### config.mk
export PLATFORM = asap7
export DESIGN_NAME = switch_control_flat
export DESIGN_NICKNAME = d
export VERILOG_FILES = /design/src/rtl/switch_control_if.sv /design/src/rtl/switch_control.sv /design/src/flat_wrapper.sv
export SDC_FILE = /design/constraint.sdc
export NUM_CORES = 1
export LEC_CHECK = 0
export BUFFER_PORTS_ARGS = -buffer_cell BUFx2_ASAP7_75t_R
export CORE_MARGIN = 1
export CORE_UTILIZATION = 50
export CORNER = TC
export CTS_CLUSTER_SIZE = 10
export DETAILED_ROUTE_END_ITERATION = 8
export GPL_ROUTABILITY_DRIVEN = 0
export PLACE_DENSITY = 0.8
export SLEW_MARGIN = 20
export SYNTH_ARGS = -nofsm -noshare
export SYNTH_HDL_FRONTEND = slang
export SYNTH_SLANG_ARGS = --single-unit
### constraint.sdc
# times in ps, capacitances in fF
create_clock -name clock -period 382 [get_ports clock]
set_input_delay 38.2 -clock clock [delete_from_list [all_inputs] [get_ports clock]]
set_output_delay 38.2 -clock clock [all_outputs]
set_load 3 [all_outputs]
### src/rtl/switch_control_if.sv
// ============================================================================
// switch_control_if
// Request/grant and crossbar-table bundle between input buffers and the
// switch controller of one 5-port NoC router.
// Revision: 1.0
// ============================================================================
`default_nettype none

interface switch_control_if #(
    parameter int NPORT   = 5,
    parameter int NP_REGF = 80,
    parameter int NP_REG3 = 15
);
    logic [7:0]         address;
    logic [NPORT-1:0]   h;
    logic [NP_REGF-1:0] data_in_t;
    logic [NPORT-1:0]   sender;
    logic [NPORT-1:0]   ack_h;
    logic [NPORT-1:0]   free;
    logic [NP_REG3-1:0] tab_in_t;
    logic [NP_REG3-1:0] tab_out_t;

    // master: input buffers / crossbar side
    modport master (
        output address,
        output h,
        output data_in_t,
        output sender,
        input  ack_h,
        input  free,
        input  tab_in_t,
        input  tab_out_t
    );

    // slave: the switch controller
    modport slave (
        input  address,
        input  h,
        input  data_in_t,
        input  sender,
        output ack_h,
        output free,
        output tab_in_t,
        output tab_out_t
    );
endinterface

`default_nettype wire

### src/rtl/switch_control.sv
// ============================================================================
// switch_control
// Round-robin arbitration, XY routing and crossbar table programming for a
// 5-port NoC router; releases an output when its owning input stops sending.
// Revision: 1.0
// ============================================================================
`default_nettype none

module switch_control (
    input  wire logic        clock,
    input  wire logic        reset,
    switch_control_if.slave  bus
);

    localparam int NPORT   = 5;
    localparam int NP_REG3 = 15;

    localparam logic [2:0] EAST  = 3'd0;
    localparam logic [2:0] WEST  = 3'd1;
    localparam logic [2:0] NORTH = 3'd2;
    localparam logic [2:0] SOUTH = 3'd3;
    localparam logic [2:0] LOCAL = 3'd4;

    typedef enum logic [1:0] {
        IDLE  = 2'd0,
        ARB   = 2'd1,
        ROUTE = 2'd2,
        GRANT = 2'd3
    } state_t;

    state_t             state_q,   state_d;
    logic [2:0]         sel_q,     sel_d;
    logic [2:0]         dest_q,    dest_d;
    logic [NPORT-1:0]   ack_q,     ack_d;
    logic [NPORT-1:0]   free_q,    free_d;
    logic [NP_REG3-1:0] tab_in_q,  tab_in_d;
    logic [NP_REG3-1:0] tab_out_q, tab_out_d;

    logic [2:0]         w_arb_sel;
    logic               w_arb_hit;
    logic [7:0]         w_target;
    logic [2:0]         w_route;
    logic [7:0]         w_sender_ext;

    // XY dimension-order routing: resolve X first, then Y, else deliver locally
    function automatic logic [2:0] xy_route(input logic [7:0] local_addr,
                                            input logic [7:0] target);
        logic [3:0] lx;
        logic [3:0] ly;
        logic [3:0] tx;
        logic [3:0] ty;
        logic [2:0] port;
        lx = local_addr[7:4];
        ly = local_addr[3:0];
        tx = target[7:4];
        ty = target[3:0];
        if (tx > lx)      port = EAST;
        else if (tx < lx) port = WEST;
        else if (ty > ly) port = NORTH;
        else if (ty < ly) port = SOUTH;
        else              port = LOCAL;
        return port;
    endfunction

    // Round-robin search: start one past the last selected port and wrap,
    // so the previously selected port is examined last.
    always_comb begin
        logic [3:0] idx;
        w_arb_sel = sel_q;
        w_arb_hit = 1'b0;
        idx       = 4'd0;
        for (int k = 1; k <= NPORT; k++) begin
            idx = {1'b0, sel_q} + 4'(k);
            if (idx >= 4'(NPORT)) begin
                idx = idx - 4'(NPORT);
            end
            if (!w_arb_hit && bus.h[idx[2:0]]) begin
                w_arb_sel = idx[2:0];
                w_arb_hit = 1'b1;
            end
        end
    end

    assign w_target     = bus.data_in_t[{sel_q, 4'b0000} +: 8];
    assign w_route      = xy_route(bus.address, w_target);
    assign w_sender_ext = {3'b000, bus.sender};

    always_comb begin
        state_d   = state_q;
        sel_d     = sel_q;
        dest_d    = dest_q;
        ack_d     = '0;
        free_d    = free_q;
        tab_in_d  = tab_in_q;
        tab_out_d = tab_out_q;

        // Release is independent of arbitration; stale table entries are
        // harmless because the crossbar gates on free.
        for (int o = 0; o < NPORT; o++) begin
            if (!free_q[o] && !w_sender_ext[tab_out_q[o*3 +: 3]]) begin
                free_d[o] = 1'b1;
            end
        end

        unique case (state_q)
            IDLE: begin
                // ack_h mask covers the cycle in which the granted requester
                // is still holding its h bit.
                if ((bus.h & ~ack_q) != '0) begin
                    state_d = ARB;
                end
            end
            ARB: begin
                if (w_arb_hit) begin
                    sel_d   = w_arb_sel;
                    state_d = ROUTE;
                end else begin
                    state_d = IDLE;
                end
            end
            ROUTE: begin
                dest_d  = w_route;
                state_d = GRANT;
            end
            GRANT: begin
                // A denied port still advances sel, so it cannot starve others.
                if (free_q[dest_q]) begin
                    tab_out_d[dest_q*3 +: 3] = sel_q;
                    tab_in_d[sel_q*3 +: 3]   = dest_q;
                    free_d[dest_q]           = 1'b0;
                    ack_d[sel_q]             = 1'b1;
                end
                state_d = IDLE;
            end
            default: begin
                state_d = IDLE;
            end
        endcase
    end

    always_ff @(posedge clock) begin
        if (reset) begin
            state_q   <= IDLE;
            sel_q     <= LOCAL;
            dest_q    <= EAST;
            ack_q     <= '0;
            free_q    <= '1;
            tab_in_q  <= '0;
            tab_out_q <= '0;
        end else begin
            state_q   <= state_d;
            sel_q     <= sel_d;
            dest_q    <= dest_d;
            ack_q     <= ack_d;
            free_q    <= free_d;
            tab_in_q  <= tab_in_d;
            tab_out_q <= tab_out_d;
        end
    end

    assign bus.ack_h     = ack_q;
    assign bus.free      = free_q;
    assign bus.tab_in_t  = tab_in_q;
    assign bus.tab_out_t = tab_out_q;

endmodule

`default_nettype wire

### src/flat_wrapper.sv
// flat-port wrapper written by rule: the top's interface ports become plain ports
module switch_control_flat 
  (clock, reset, bus_address, bus_h, bus_data_in_t, bus_sender, bus_ack_h, bus_free, bus_tab_in_t, bus_tab_out_t);
  switch_control_if bus_i ();
  input  wire logic clock;
  input  wire logic reset;
  input wire logic [$bits(bus_i.address)-1:0] bus_address;
  input wire logic [$bits(bus_i.h)-1:0] bus_h;
  input wire logic [$bits(bus_i.data_in_t)-1:0] bus_data_in_t;
  input wire logic [$bits(bus_i.sender)-1:0] bus_sender;
  output wire logic [$bits(bus_i.ack_h)-1:0] bus_ack_h;
  output wire logic [$bits(bus_i.free)-1:0] bus_free;
  output wire logic [$bits(bus_i.tab_in_t)-1:0] bus_tab_in_t;
  output wire logic [$bits(bus_i.tab_out_t)-1:0] bus_tab_out_t;
  assign bus_i.address = bus_address;
  assign bus_i.h = bus_h;
  assign bus_i.data_in_t = bus_data_in_t;
  assign bus_i.sender = bus_sender;
  assign bus_ack_h = bus_i.ack_h;
  assign bus_free = bus_i.free;
  assign bus_tab_in_t = bus_i.tab_in_t;
  assign bus_tab_out_t = bus_i.tab_out_t;
  switch_control u_core (.clock(clock), .reset(reset), .bus(bus_i));
endmodule
==> results of run 1 <==
[per-layer routing]
metal,global-route usage [%],part of all wire (%)
M2,20.7,35
M3,20.8,51
M7,0,0
M5,2.90,5.2
M6,0,0
M4,2.14,8.8
[per-stage QoR]
step | hold slack, ps | cells | cell area, um2 | worst slack, ps
6_report | 17.3 | 656 | 64.3 | 9.30
5_1_grt | 15.5 | 656 | 64.3 | 1.33
4_1_cts | 15.2 | 639 | 62.7 | 4.08
3_5_place_dp | 70.2 | 630 | 61.8 | 3.41
3_3_place_gp | 69.8 | 630 | 61.8 | 8.27
2_1_floorplan | 63.3 | 458 | 52.1 | 24.1
[worst max-delay path, stage by stage, from the launching register on]
cell and delay, ps:
DFFHQNx2_ASAP7_75t_R 87, INVx3_ASAP7_75t_R 25, BUFx6f_ASAP7_75t_R 25, AO21x1_ASAP7_75t_R 18, AO22x1_ASAP7_75t_R 21, AO22x1_ASAP7_75t_R 28
XNOR2x2_ASAP7_75t_R 39, OR5x1_ASAP7_75t_R 52, OR4x1_ASAP7_75t_R 45, AOI21x1_ASAP7_75t_R 14
[power by group through the flow]
stage | Clock (uW) | Combinational (uW) | Sequential [uW]
final | 71.0 | 354 | 168
after global routing | 75.1 | 368 | 169
after CTS | 71.0 | 328 | 166
after detailed placement | 0 | 327 | 173
after global placement | 0 | 321 | 173
after floorplan | 0 | 268 | 172
[path summary, 6_finish.rpt]
path / start / end / slack [ps] / cells after the start
min: reset / u_core.dest_q[1]$_SDFFE_PP0P_ / 17 / 3
max: u_core.sel_q[0]$_SDFFE_PP0P_ / u_core.dest_q[2]$_SDFFE_PP0P_ / 9 / 9
max reg2reg: u_core.sel_q[0]$_SDFFE_PP0P_ / u_core.dest_q[2]$_SDFFE_PP0P_ / 9 / 9
min reg2reg: u_core.bus.free[0]$_SDFF_PP1_ / u_core.bus.free[0]$_SDFF_PP1_ / 73 / 2
[area by class of cell]
type,instances,area [um2]
Inverter,67,3.08
Tap cell,74,2.16
Fill cell,559,37.1
Clock inverter,3,0.467
Timing Repair Buffer,144,11.4
Multi-Input combinational cell,315,32.9
Clock buffer,5,0.365
Sequential cell,48,14.0
[cells in the final DEF, fill, tap and decap left out, types with 3 or more instances in the layout]
cell type | synthesis | final
NAND2x1_ASAP7_75t_R | 38 | 38
XNOR2x2_ASAP7_75t_R | 8 | 8
AO22x1_ASAP7_75t_R | 19 | 16
AOI21x1_ASAP7_75t_R | 6 | 6
BUFx6f_ASAP7_75t_R | 0 | 5
OA211x2_ASAP7_75t_R | 44 | 44
AO32x1_ASAP7_75t_R | 6 | 6
OA21x2_ASAP7_75t_R | 15 | 15
INVx1_ASAP7_75t_R | 66 | 64
BUFx3_ASAP7_75t_R | 2 | 36
DFFHQNx1_ASAP7_75t_R | 48 | 47
INVx3_ASAP7_75t_R | 0 | 3
OA22x2_ASAP7_75t_R | 3 | 3
AO22x2_ASAP7_75t_R | 0 | 3
OR3x1_ASAP7_75t_R | 15 | 15
AND3x1_ASAP7_75t_R | 10 | 10
OAI21x1_ASAP7_75t_R | 8 | 8
MAJx2_ASAP7_75t_R | 3 | 3
AND4x1_ASAP7_75t_R | 8 | 8
OR4x1_ASAP7_75t_R | 10 | 10
BUFx2_ASAP7_75t_R | 25 | 108
NOR2x1_ASAP7_75t_R | 9 | 9
AO21x1_ASAP7_75t_R | 51 | 51
OR2x2_ASAP7_75t_R | 4 | 4
AND2x2_ASAP7_75t_R | 42 | 41
[registers in the layout, summed over array words and instances, names as in the netlist]
register,flops
u_core.bus.tab_in_t,15
u_core.state_q,2
u_core.bus.ack_h,5
u_core.bus.tab_out_t,15
u_core.dest_q,3
u_core.bus.free,5
u_core.sel_q,3
[repair_timing]
action	4_1_cts	5_1_grt
setup endpoints to repair	1	2
resized for setup	1	9
setup buffers	0	14
hold endpoints to repair	1	0
pin swaps	0	1
cloned	0	3
hold buffers	1	0
[cells by family after synthesis]
kind of cell	count (synthesis)	share of synthesized area (%)
compound gates	164	35.4
simple gates	140	24.3
buf+inv	95	10.2
flops	48	26.9
xor+xnor	8	2.46
fa+ha+maj	3	0.756
==> flow_summary_export.csv, run 1 <==
group,metric,value,unit
floorplan,core_area,101,um2
drt,firstDrtPassIters,4,
yosys,yosys_most_used_dff,"DFFHQNx1_ASAP7_75t_R",
floorplan,pin_count,140,
yosys,synthesis.yosys.warnings,1,
drt,drt-initial-drc-count,110,
grt,grt_pass1_wl,1940,um
cts,worst_setup_hold_path_clk_slew,48,ps
yosys,postSynthAreaPerCell,0.114,um2
final_layout,share_of_layout_cells_above_drive_strength_1,48.5,%
yosys,synthesis.nets,558,
timing,setup_viol,0,
timing,finalCritPeriodShare,97.6,%
timing,finalClockSkew,5.97,ps
final_layout,antenna-diode-count,0,
yosys,async_reset_ff_share,0,%
cts,cts.sink_count,48,
power_and_ir_drop,p_leak,0.0620,uW
power_and_ir_drop,pwr-share-clk,12.0,%
cts,clk-insertion-delay-late,59,ps
power_and_ir_drop,vdd_ir_drop_max,2.80,mV
floorplan,placement_rows,37,
cts,tritoncts,"built",
power_and_ir_drop,switching_share,39.1,%
critical_path,critical_path_required,425,ps
grt,globalRouteOverflowTotal,0,
drt,routed_via_density,7.05,
power_and_ir_drop,power_frac_seq,28.3,%
critical_path,critPathKind,"flop to flop",
yosys,synth_top_cell_area_share,26.9,%
job,drv_cap,0,
power_and_ir_drop,power_density_normalized_to_cell_area,9210,nW/um2
timing,hold_viol_final,0,
critical_path,cp.arrival,416,ps
drt,avgRoutedWirePerCell,1.89,um
critical_path,critPathMaxFanout,11,
grt,track_usage,9.63,%
timing,final-max-slew-violation-count,0,
yosys,synth.largest_area_cell,"DFFHQNx1_ASAP7_75t_R",
floorplan,starting_utilization_of_the_core_area,51.3,%
yosys,number_of_storage_elements_in_the_synthesis_netlist,48,
final_layout,final_core_utilization,63.4,%
cts,numCtsBuffers,5,
drt,dr_wl_m3,626,um
yosys,number_of_distinct_library_cells_after_synthesis,35,
yosys,postSynthCellCount,458,
timing,timing.setup.tns,0,ps
drt,number_of_nets_with_antenna_violations_after_routing,0,
yosys,post_synth_instance_area,52.1,um2
power_and_ir_drop,internal_pwr_total,361,uW
power_and_ir_drop,total_switching_power,232,uW
grt,number_of_global_route_vias_before_repair,4456,
place,port_buffers,99,
drt,finalWirelength,1240,um
cts,clock_tree.htree_level_count,2,
cts,maximum_clock_insertion_buffer_count,2,
drt,drc,0,
final_layout,nets,681,
timing,fmax,2680,MHz
drt,dr_wl_m4,109,um
critical_path,crit_path_start_kind,"flop",
yosys,synthTopCellsByArea,"DFFHQNx1_ASAP7_75t_R 27%, OA211x2_ASAP7_75t_R 9.9%, AO21x1_ASAP7_75t_R 8.6%",
timing,rsz_0062_raised_after_global_routing,"no",
power_and_ir_drop,fin_total_pwr,593,uW
drt,wl_m2,437,um
floorplan,die-width,12.2,um
cts,cts-root-buf,"BUFx2_ASAP7_75t_R",
timing,slew_headroom,50.5,%
outcome,status,"complete, no violations",
timing,worst_slew_pin_slew,158,ps
final_layout,area_growth_syn_to_layout,23.6,%
drt,dr_total_vias,4623,
grt,grt_start_max_net_pins,26,
min_path,timing.hold.worst.class,"primary input to flop",
yosys,synth_sequential_area_ratio,26.9,%
yosys,yosysMostFrequentCell,"INVx1_ASAP7_75t_R",
timing,post-route-min-period,373,ps
critical_path,endpoint_kind,"flop",
power_and_ir_drop,pwr-share-comb,59.7,%
floorplan,die_height,12.2,um
floorplan,dieArea,149,um2
place,dp.final_hpwl,972,um
yosys,netlist_top_cells_count,"66 x INVx1_ASAP7_75t_R, 51 x AO21x1_ASAP7_75t_R, 48 x DFFHQNx1_ASAP7_75t_R",
Power figures use the tool's default switching activity.
==> run 2: changes to the inputs <==
--- a/config.mk
+++ b/config.mk
@@ -13,6 +13,7 @@
 export DETAILED_ROUTE_END_ITERATION = 8
 export GPL_ROUTABILITY_DRIVEN = 0
 export PLACE_DENSITY = 0.8
+export REMOVE_ABC_BUFFERS = 1
 export SLEW_MARGIN = 20
 export SYNTH_ARGS = -nofsm -noshare
 export SYNTH_HDL_FRONTEND = slang
==> run 2 against run 1 <==
Register-to-register slack got worse by 3 ps. Clock skew rose by 1.9 ps. Via count rose by 0.11%. Worst hold slack got worse by 11 ps. Count of clock-buffer cells in the layout up 2. Core utilization decreased by 0.88 points. Sequential share of layout area grew 0.28 points. Setup slack got worse by 3.3 ps. Sequential power hardly changed. Global-route usage is essentially flat. Critical path type unchanged.
==> flow_summary_export.csv, run 2 (synthesis results as in run 1) <==
group,metric,value,unit
critical_path,crit_path_start_kind,"flop",
critical_path,cp.arrival,436,ps
timing,finalCritPeriodShare,98.4,%
timing,rsz_0062_raised_after_global_routing,"no",
cts,cts-root-buf,"BUFx2_ASAP7_75t_R",
timing,post-route-min-period,376,ps
critical_path,cp_cell_sequence,"BUFx6f > BUFx6f > NOR2x1 > NAND2x1 > OA211x2 > AO32x1 > OR3x2 > OR5x1 > OA211x2 > OA31x2",
power_and_ir_drop,p_leak,0.0608,uW
critical_path,cp_num_buf_inv,2,
critical_path,critPathMaxFanout,14,
timing,final.hold.worst_slack,5.93,ps
power_and_ir_drop,fin_total_pwr,583,uW
timing,fmax,2660,MHz
grt,globalRouteOverflowTotal,0,
cts,cts.hold.buffers_added,0,
timing,worst_slew_pin_slew,174,ps
power_and_ir_drop,power_density_normalized_to_cell_area,9190,nW/um2
drt,wl_m2,411,um
final_layout,share_of_layout_cells_above_drive_strength_1,46.9,%
place,dp.final_hpwl,964,um
place,placement.cell_area,62.1,um2
drt,drt-initial-drc-count,129,
drt,finalWirelength,1220,um
drt,avgRoutedWirePerCell,1.88,um
grt,grt_start_max_net_pins,28,
drt,dr_total_vias,4628,
floorplan,pin_count,140,
timing,timing.setup.tns,0,ps
final_layout,antenna-diode-count,0,
floorplan,die-width,12.2,um
final_layout,nets,673,
final_layout,layout_commonest_cell,"BUFx2_ASAP7_75t_R",
critical_path,critical_path_required,442,ps
drt,drc,0,
power_and_ir_drop,vdd_ir_drop_max,3.38,mV
timing,hold_viol_final,0,
drt,number_of_nets_with_antenna_violations_after_routing,0,
critical_path,crit_path_max_incr_delay,65,ps
floorplan,starting_utilization_of_the_core_area,51.3,%
outcome,status,"complete, no violations",
critical_path,timing.critical_path.max_delay_family,"compound AO/OA/AOI/OAI gates",
cts,tritoncts,"built",
min_path,timing.hold.worst.class,"primary input to flop",
timing,slew_headroom,45.7,%
critical_path,endpoint_kind,"flop",
cts,cts.sink_count,48,
floorplan,die_height,12.2,um
final_layout,final_core_utilization,62.6,%
cts,clock_tree.htree_level_count,2,
critical_path,slowest_stage,"DFFHQNx1_ASAP7_75t_R",
cts,worst_setup_hold_path_clk_slew,41,ps
cts,clk-insertion-delay-late,58,ps
drt,dr_wl_m3,603,um
floorplan,core_area,101,um2
critical_path,critPathKind,"flop to flop",
final_layout,post-route-cell-area,63.5,um2
timing,finalClockSkew,7.88,ps
floorplan,dieArea,149,um2
cts,numCtsBuffers,5,
place,port_buffers,99,
final_layout,area_growth_syn_to_layout,21.9,%
drt,routed_via_density,7.14,
floorplan,placement_rows,37,
drt,dr_wl_m4,126,um
grt,track_usage,9.66,%
grt,grt_pass1_wl,1960,um
timing,setup_viol,0,
grt,number_of_global_route_vias_before_repair,4494,
drt,firstDrtPassIters,4,
final_layout,mostFrequentLayoutCells,"105 x BUFx2_ASAP7_75t_R, 65 x INVx1_ASAP7_75t_R, 51 x AO21x1_ASAP7_75t_R",
timing,final-max-slew-violation-count,0,
job,drv_cap,0,
cts,maximum_clock_insertion_buffer_count,2,
-- run 2: final timing paths --
kind,slack (ps),endpoint,start,depth (start not counted)
max reg2reg,6,u_core.sel_q[1]$_SDFFE_PP0P_,u_core.sel_q[1]$_SDFFE_PP0P_,10
min,6,u_core.dest_q[2]$_SDFFE_PP0P_,reset,2
min reg2reg,73,u_core.bus.free[0]$_SDFF_PP1_,u_core.bus.free[0]$_SDFF_PP1_,2
max,6,u_core.sel_q[1]$_SDFFE_PP0P_,u_core.sel_q[1]$_SDFFE_PP0P_,10
-- run 2: where the power goes --
part	total (uW)	internal, uW	switching (uW)
combinational	346	177	169
clock	71.3	24.0	47.3
sequential	166	159	6.97
-- run 2: area by class of cell --
cell class / instances / area, um2
Tap cell: 74 / 2.16
Fill cell: 566 / 38.0
Multi-Input combinational cell: 315 / 32.8
Clock buffer: 7 / 0.598
Sequential cell: 48 / 14.0
Timing Repair Buffer: 136 / 10.8
Inverter: 67 / 3.06
Clock inverter: 1 / 0.0729
-- run 2: through the flow --
stage                     instances  setup WS, ps
after CTS                       640          3.95
after detailed placement        632          6.11
final                           648          5.95
after global routing            648         0.389
after floorplan                 430          -172
after global placement          632          10.3
-- run 2: layer usage --
layer	vias to the layer above	share of wire, %	track usage, %
M1	1840	-	-
M2	2385	34	21.0
M3	315	49	20.2
M4	88	10	2.38
M5	0	6.4	3.34
M6	0	0	0
M7	-	0	0
-- run 2: repair_timing --
action | 4_1_cts | 5_1_grt
setup endpoints to repair | 0 | 2
gates resized for setup | 0 | 2
setup buffers | 0 | 7
==> run 3: changes to the inputs <==
--- a/config.mk
+++ b/config.mk
@@ -6,6 +6,7 @@
 export NUM_CORES = 1
 export LEC_CHECK = 0
 export BUFFER_PORTS_ARGS = -buffer_cell BUFx2_ASAP7_75t_R
+export CORE_ASPECT_RATIO = 1.2
 export CORE_MARGIN = 1
 export CORE_UTILIZATION = 50
 export CORNER = TC
==> constraint.sdc (replaced) <==
# times in ps, capacitances in fF
create_clock -name clock -period 382 [get_ports clock]
set_input_delay 38.2 -clock clock [delete_from_list [all_inputs] [get_ports clock]]
set_output_delay 38.2 -clock clock [all_outputs]
set_load 0.5 [all_outputs]
==> run 3 against run 2 <==
Routed wire length about the same. Final area shrank 1.3%. Non-clock buffer count fell by 9. Global-route usage hardly changed. Critical path type unchanged. Critical endpoint unchanged. Largest cell class unchanged. Largest power group unchanged.
==> flow_summary_export.csv, run 3 (synthesis results as in run 1) <==
group,metric,value,unit
outcome,status,"complete, no violations",
timing,final-max-slew-violation-count,0,
floorplan,dieArea,149,um2
drt,dr_total_vias,4594,
critical_path,crit_path_start_kind,"flop",
timing,rsz_0062_raised_after_global_routing,"yes",
grt,globalRouteOverflowTotal,0,
drt,drc,0,
cts,post_cts_resized,0,
drt,drt-initial-drc-count,134,
final_layout,nFillCells,576,
min_path,min-delay-start,"reset",
min_path,timing.hold.worst.class,"primary input to flop",
min_path,min_delay_worst_endpoint,"u_core.sel_q[0]$_SDFFE_PP0P_",
timing,fmax,2640,MHz
drt,routed_via_density,7.13,
final_layout,final_core_utilization,60.9,%
critical_path,critPathMostFrequentCell,"OA211x2_ASAP7_75t_R",
cts,cts.hold.buffers_added,0,
drt,number_of_nets_with_antenna_violations_after_routing,0,
timing,setup_viol,0,
critical_path,reg2reg_depth,9,
floorplan,placement_rows,41,
critical_path,critical_path_required,439,ps
power_and_ir_drop,p_leak,0.0589,uW
final_layout,nets,664,
place,port_buffers,99,
power_and_ir_drop,power_density_normalized_to_cell_area,8920,nW/um2
cts,worst_setup_hold_path_clk_slew,25,ps
grt,track_usage,9.70,%
grt,grt_start_max_net_pins,40,
critical_path,crit_path_max_incr_delay,65,ps
floorplan,starting_utilization_of_the_core_area,50.6,%
critical_path,r2r-end,"u_core.sel_q[1]$_SDFFE_PP0P_",
grt,number_of_global_route_vias_before_repair,4371,
timing,worst_slew_pin_slew,137,ps
drt,wl_m2,398,um
min_path,worst_hold_path.num_cells,2,
power_and_ir_drop,fin_total_pwr,559,uW
critical_path,ff2ff_setup_slack,3,ps
cts,cts.sink_count,48,
final_layout,share_of_layout_cells_above_drive_strength_1,45.6,%
cts,clock_tree.htree_level_count,2,
cts,numCtsBuffers,5,
timing,finalCritPeriodShare,99.3,%
final_layout,layout_commonest_cell,"BUFx2_ASAP7_75t_R",
critical_path,slowest_stage,"DFFHQNx1_ASAP7_75t_R",
grt,grt_pass1_wl,1930,um
timing,slew_headroom,57.3,%
drt,finalWirelength,1220,um
final_layout,antenna-diode-count,0,
floorplan,die-width,11.3,um
timing,finalClockSkew,3.99,ps
drt,dr_wl_m4,143,um
floorplan,core_area,103,um2
floorplan,die_height,13.2,um
cts,maximum_clock_insertion_buffer_count,2,
job,drv_cap,0,
critical_path,endpoint_kind,"flop",
place,dp.final_hpwl,965,um
final_layout,area_growth_syn_to_layout,20.3,%
cts,clk-insertion-delay-late,58,ps
power_and_ir_drop,vdd_ir_drop_max,2.71,mV
critical_path,cp.arrival,437,ps
cts,post-cts-setup-buffers,0,
critical_path,critPathMaxFanout,20,
timing,hold_viol_final,0,
cts,tritoncts,"built",
critical_path,critPathKind,"flop to flop",
final_layout,mostFrequentLayoutCells,"99 x BUFx2_ASAP7_75t_R, 66 x INVx1_ASAP7_75t_R, 51 x AO21x1_ASAP7_75t_R",
drt,dr_wl_m3,635,um
cts,cts-root-buf,"BUFx4_ASAP7_75t_R",
floorplan,pin_count,140,
drt,firstDrtPassIters,4,
critical_path,worst_r2r_startpoint,"u_core.sel_q[0]$_SDFFE_PP0P_",
drt,avgRoutedWirePerCell,1.89,um
timing,post-route-min-period,379,ps
critical_path,cp_cell_sequence,"BUFx10 > OR2x2 > OA21x2 > OA211x2 > AO32x1 > OR3x2 > OR5x1 > OA211x2 > OA31x2",
==> run 3: cell types whose count changed in the layout (fill, tap and decap cells not counted) <==
cell | previous run | this run
BUFx2_ASAP7_75t_R | 105 | 99
BUFx3_ASAP7_75t_R | 30 | 24
BUFx4_ASAP7_75t_R | 0 | 6
BUFx6f_ASAP7_75t_R | 6 | 2
BUFx4f_ASAP7_75t_R | 2 | 0
INVx3_ASAP7_75t_R | 2 | 0
BUFx10_ASAP7_75t_R | 0 | 1
INVx1_ASAP7_75t_R | 65 | 66
==> run 3: power by group <==
| part | internal, uW | switching, uW | leakage, uW |
|---|---|---|---|
| Sequential | 160 | 6.42 | 0.0105 |
| Clock | 24.0 | 42.3 | 0.000597 |
| Combinational | 165 | 161 | 0.0478 |
| Total | 349 | 210 | 0.0589 |
==> run 3: routing by layer <==
layer	track usage, %	up-vias	part of all wire (%)
M1	-	1819	-
M2	19.2	2414	33
M3	21.4	313	52
M4	3.28	48	12
M5	3.02	0	3.4
M6	0	0	0
M7	0	-	0
==> run 3: layout make-up <==
type | count | area, um2 | area share, %
multi-input cells | 315 | 32.8 | 52.3
flip-flops and latches | 48 | 14.0 | 22.4
repair buffers | 127 | 9.91 | 15.8
inverters | 67 | 3.03 | 4.84
well taps | 82 | 2.39 | 3.82
clock buffers | 5 | 0.510 | 0.815
==> run 3: how the worst max path moves through the flow <==
stage | start | endpoint
after global placement | u_core.sel_q[0]$_SDFFE_PP0P_ | u_core.sel_q[1]$_SDFFE_PP0P_
after CTS | u_core.sel_q[0]$_SDFFE_PP0P_ | u_core.sel_q[1]$_SDFFE_PP0P_
after floorplan | u_core.sel_q[0]$_SDFFE_PP0P_ | u_core.sel_q[1]$_SDFFE_PP0P_
final | u_core.sel_q[0]$_SDFFE_PP0P_ | u_core.sel_q[1]$_SDFFE_PP0P_
after global routing | u_core.sel_q[0]$_SDFFE_PP0P_ | u_core.dest_q[2]$_SDFFE_PP0P_
after detailed placement | u_core.sel_q[0]$_SDFFE_PP0P_ | u_core.sel_q[1]$_SDFFE_PP0P_
==> run 3: worst max-delay path, delay by kind of cell, from the launching register on <==
kind | cells | cell delay, ps
AOI/OAI and AO/OA | 5 | 156
and+or+nand+nor | 3 | 117
DFF | 1 | 65
buffers and inverters | 1 | 36
==> run 3: metrics by stage <==
step	instances	instance area, um2	setup WS [ps]	TNS (ps)	hold WS (ps)
global route	644	62.6	-4.65	-7.48	8.49
CTS	643	62.5	4.97	0	9.03
floorplan	430	49.8	-172	-1050	32.9
global placement	638	62.0	10.6	0	73.1
detailed placement	638	62.0	7.40	0	73.2
finish	644	62.6	2.53	0	7.46
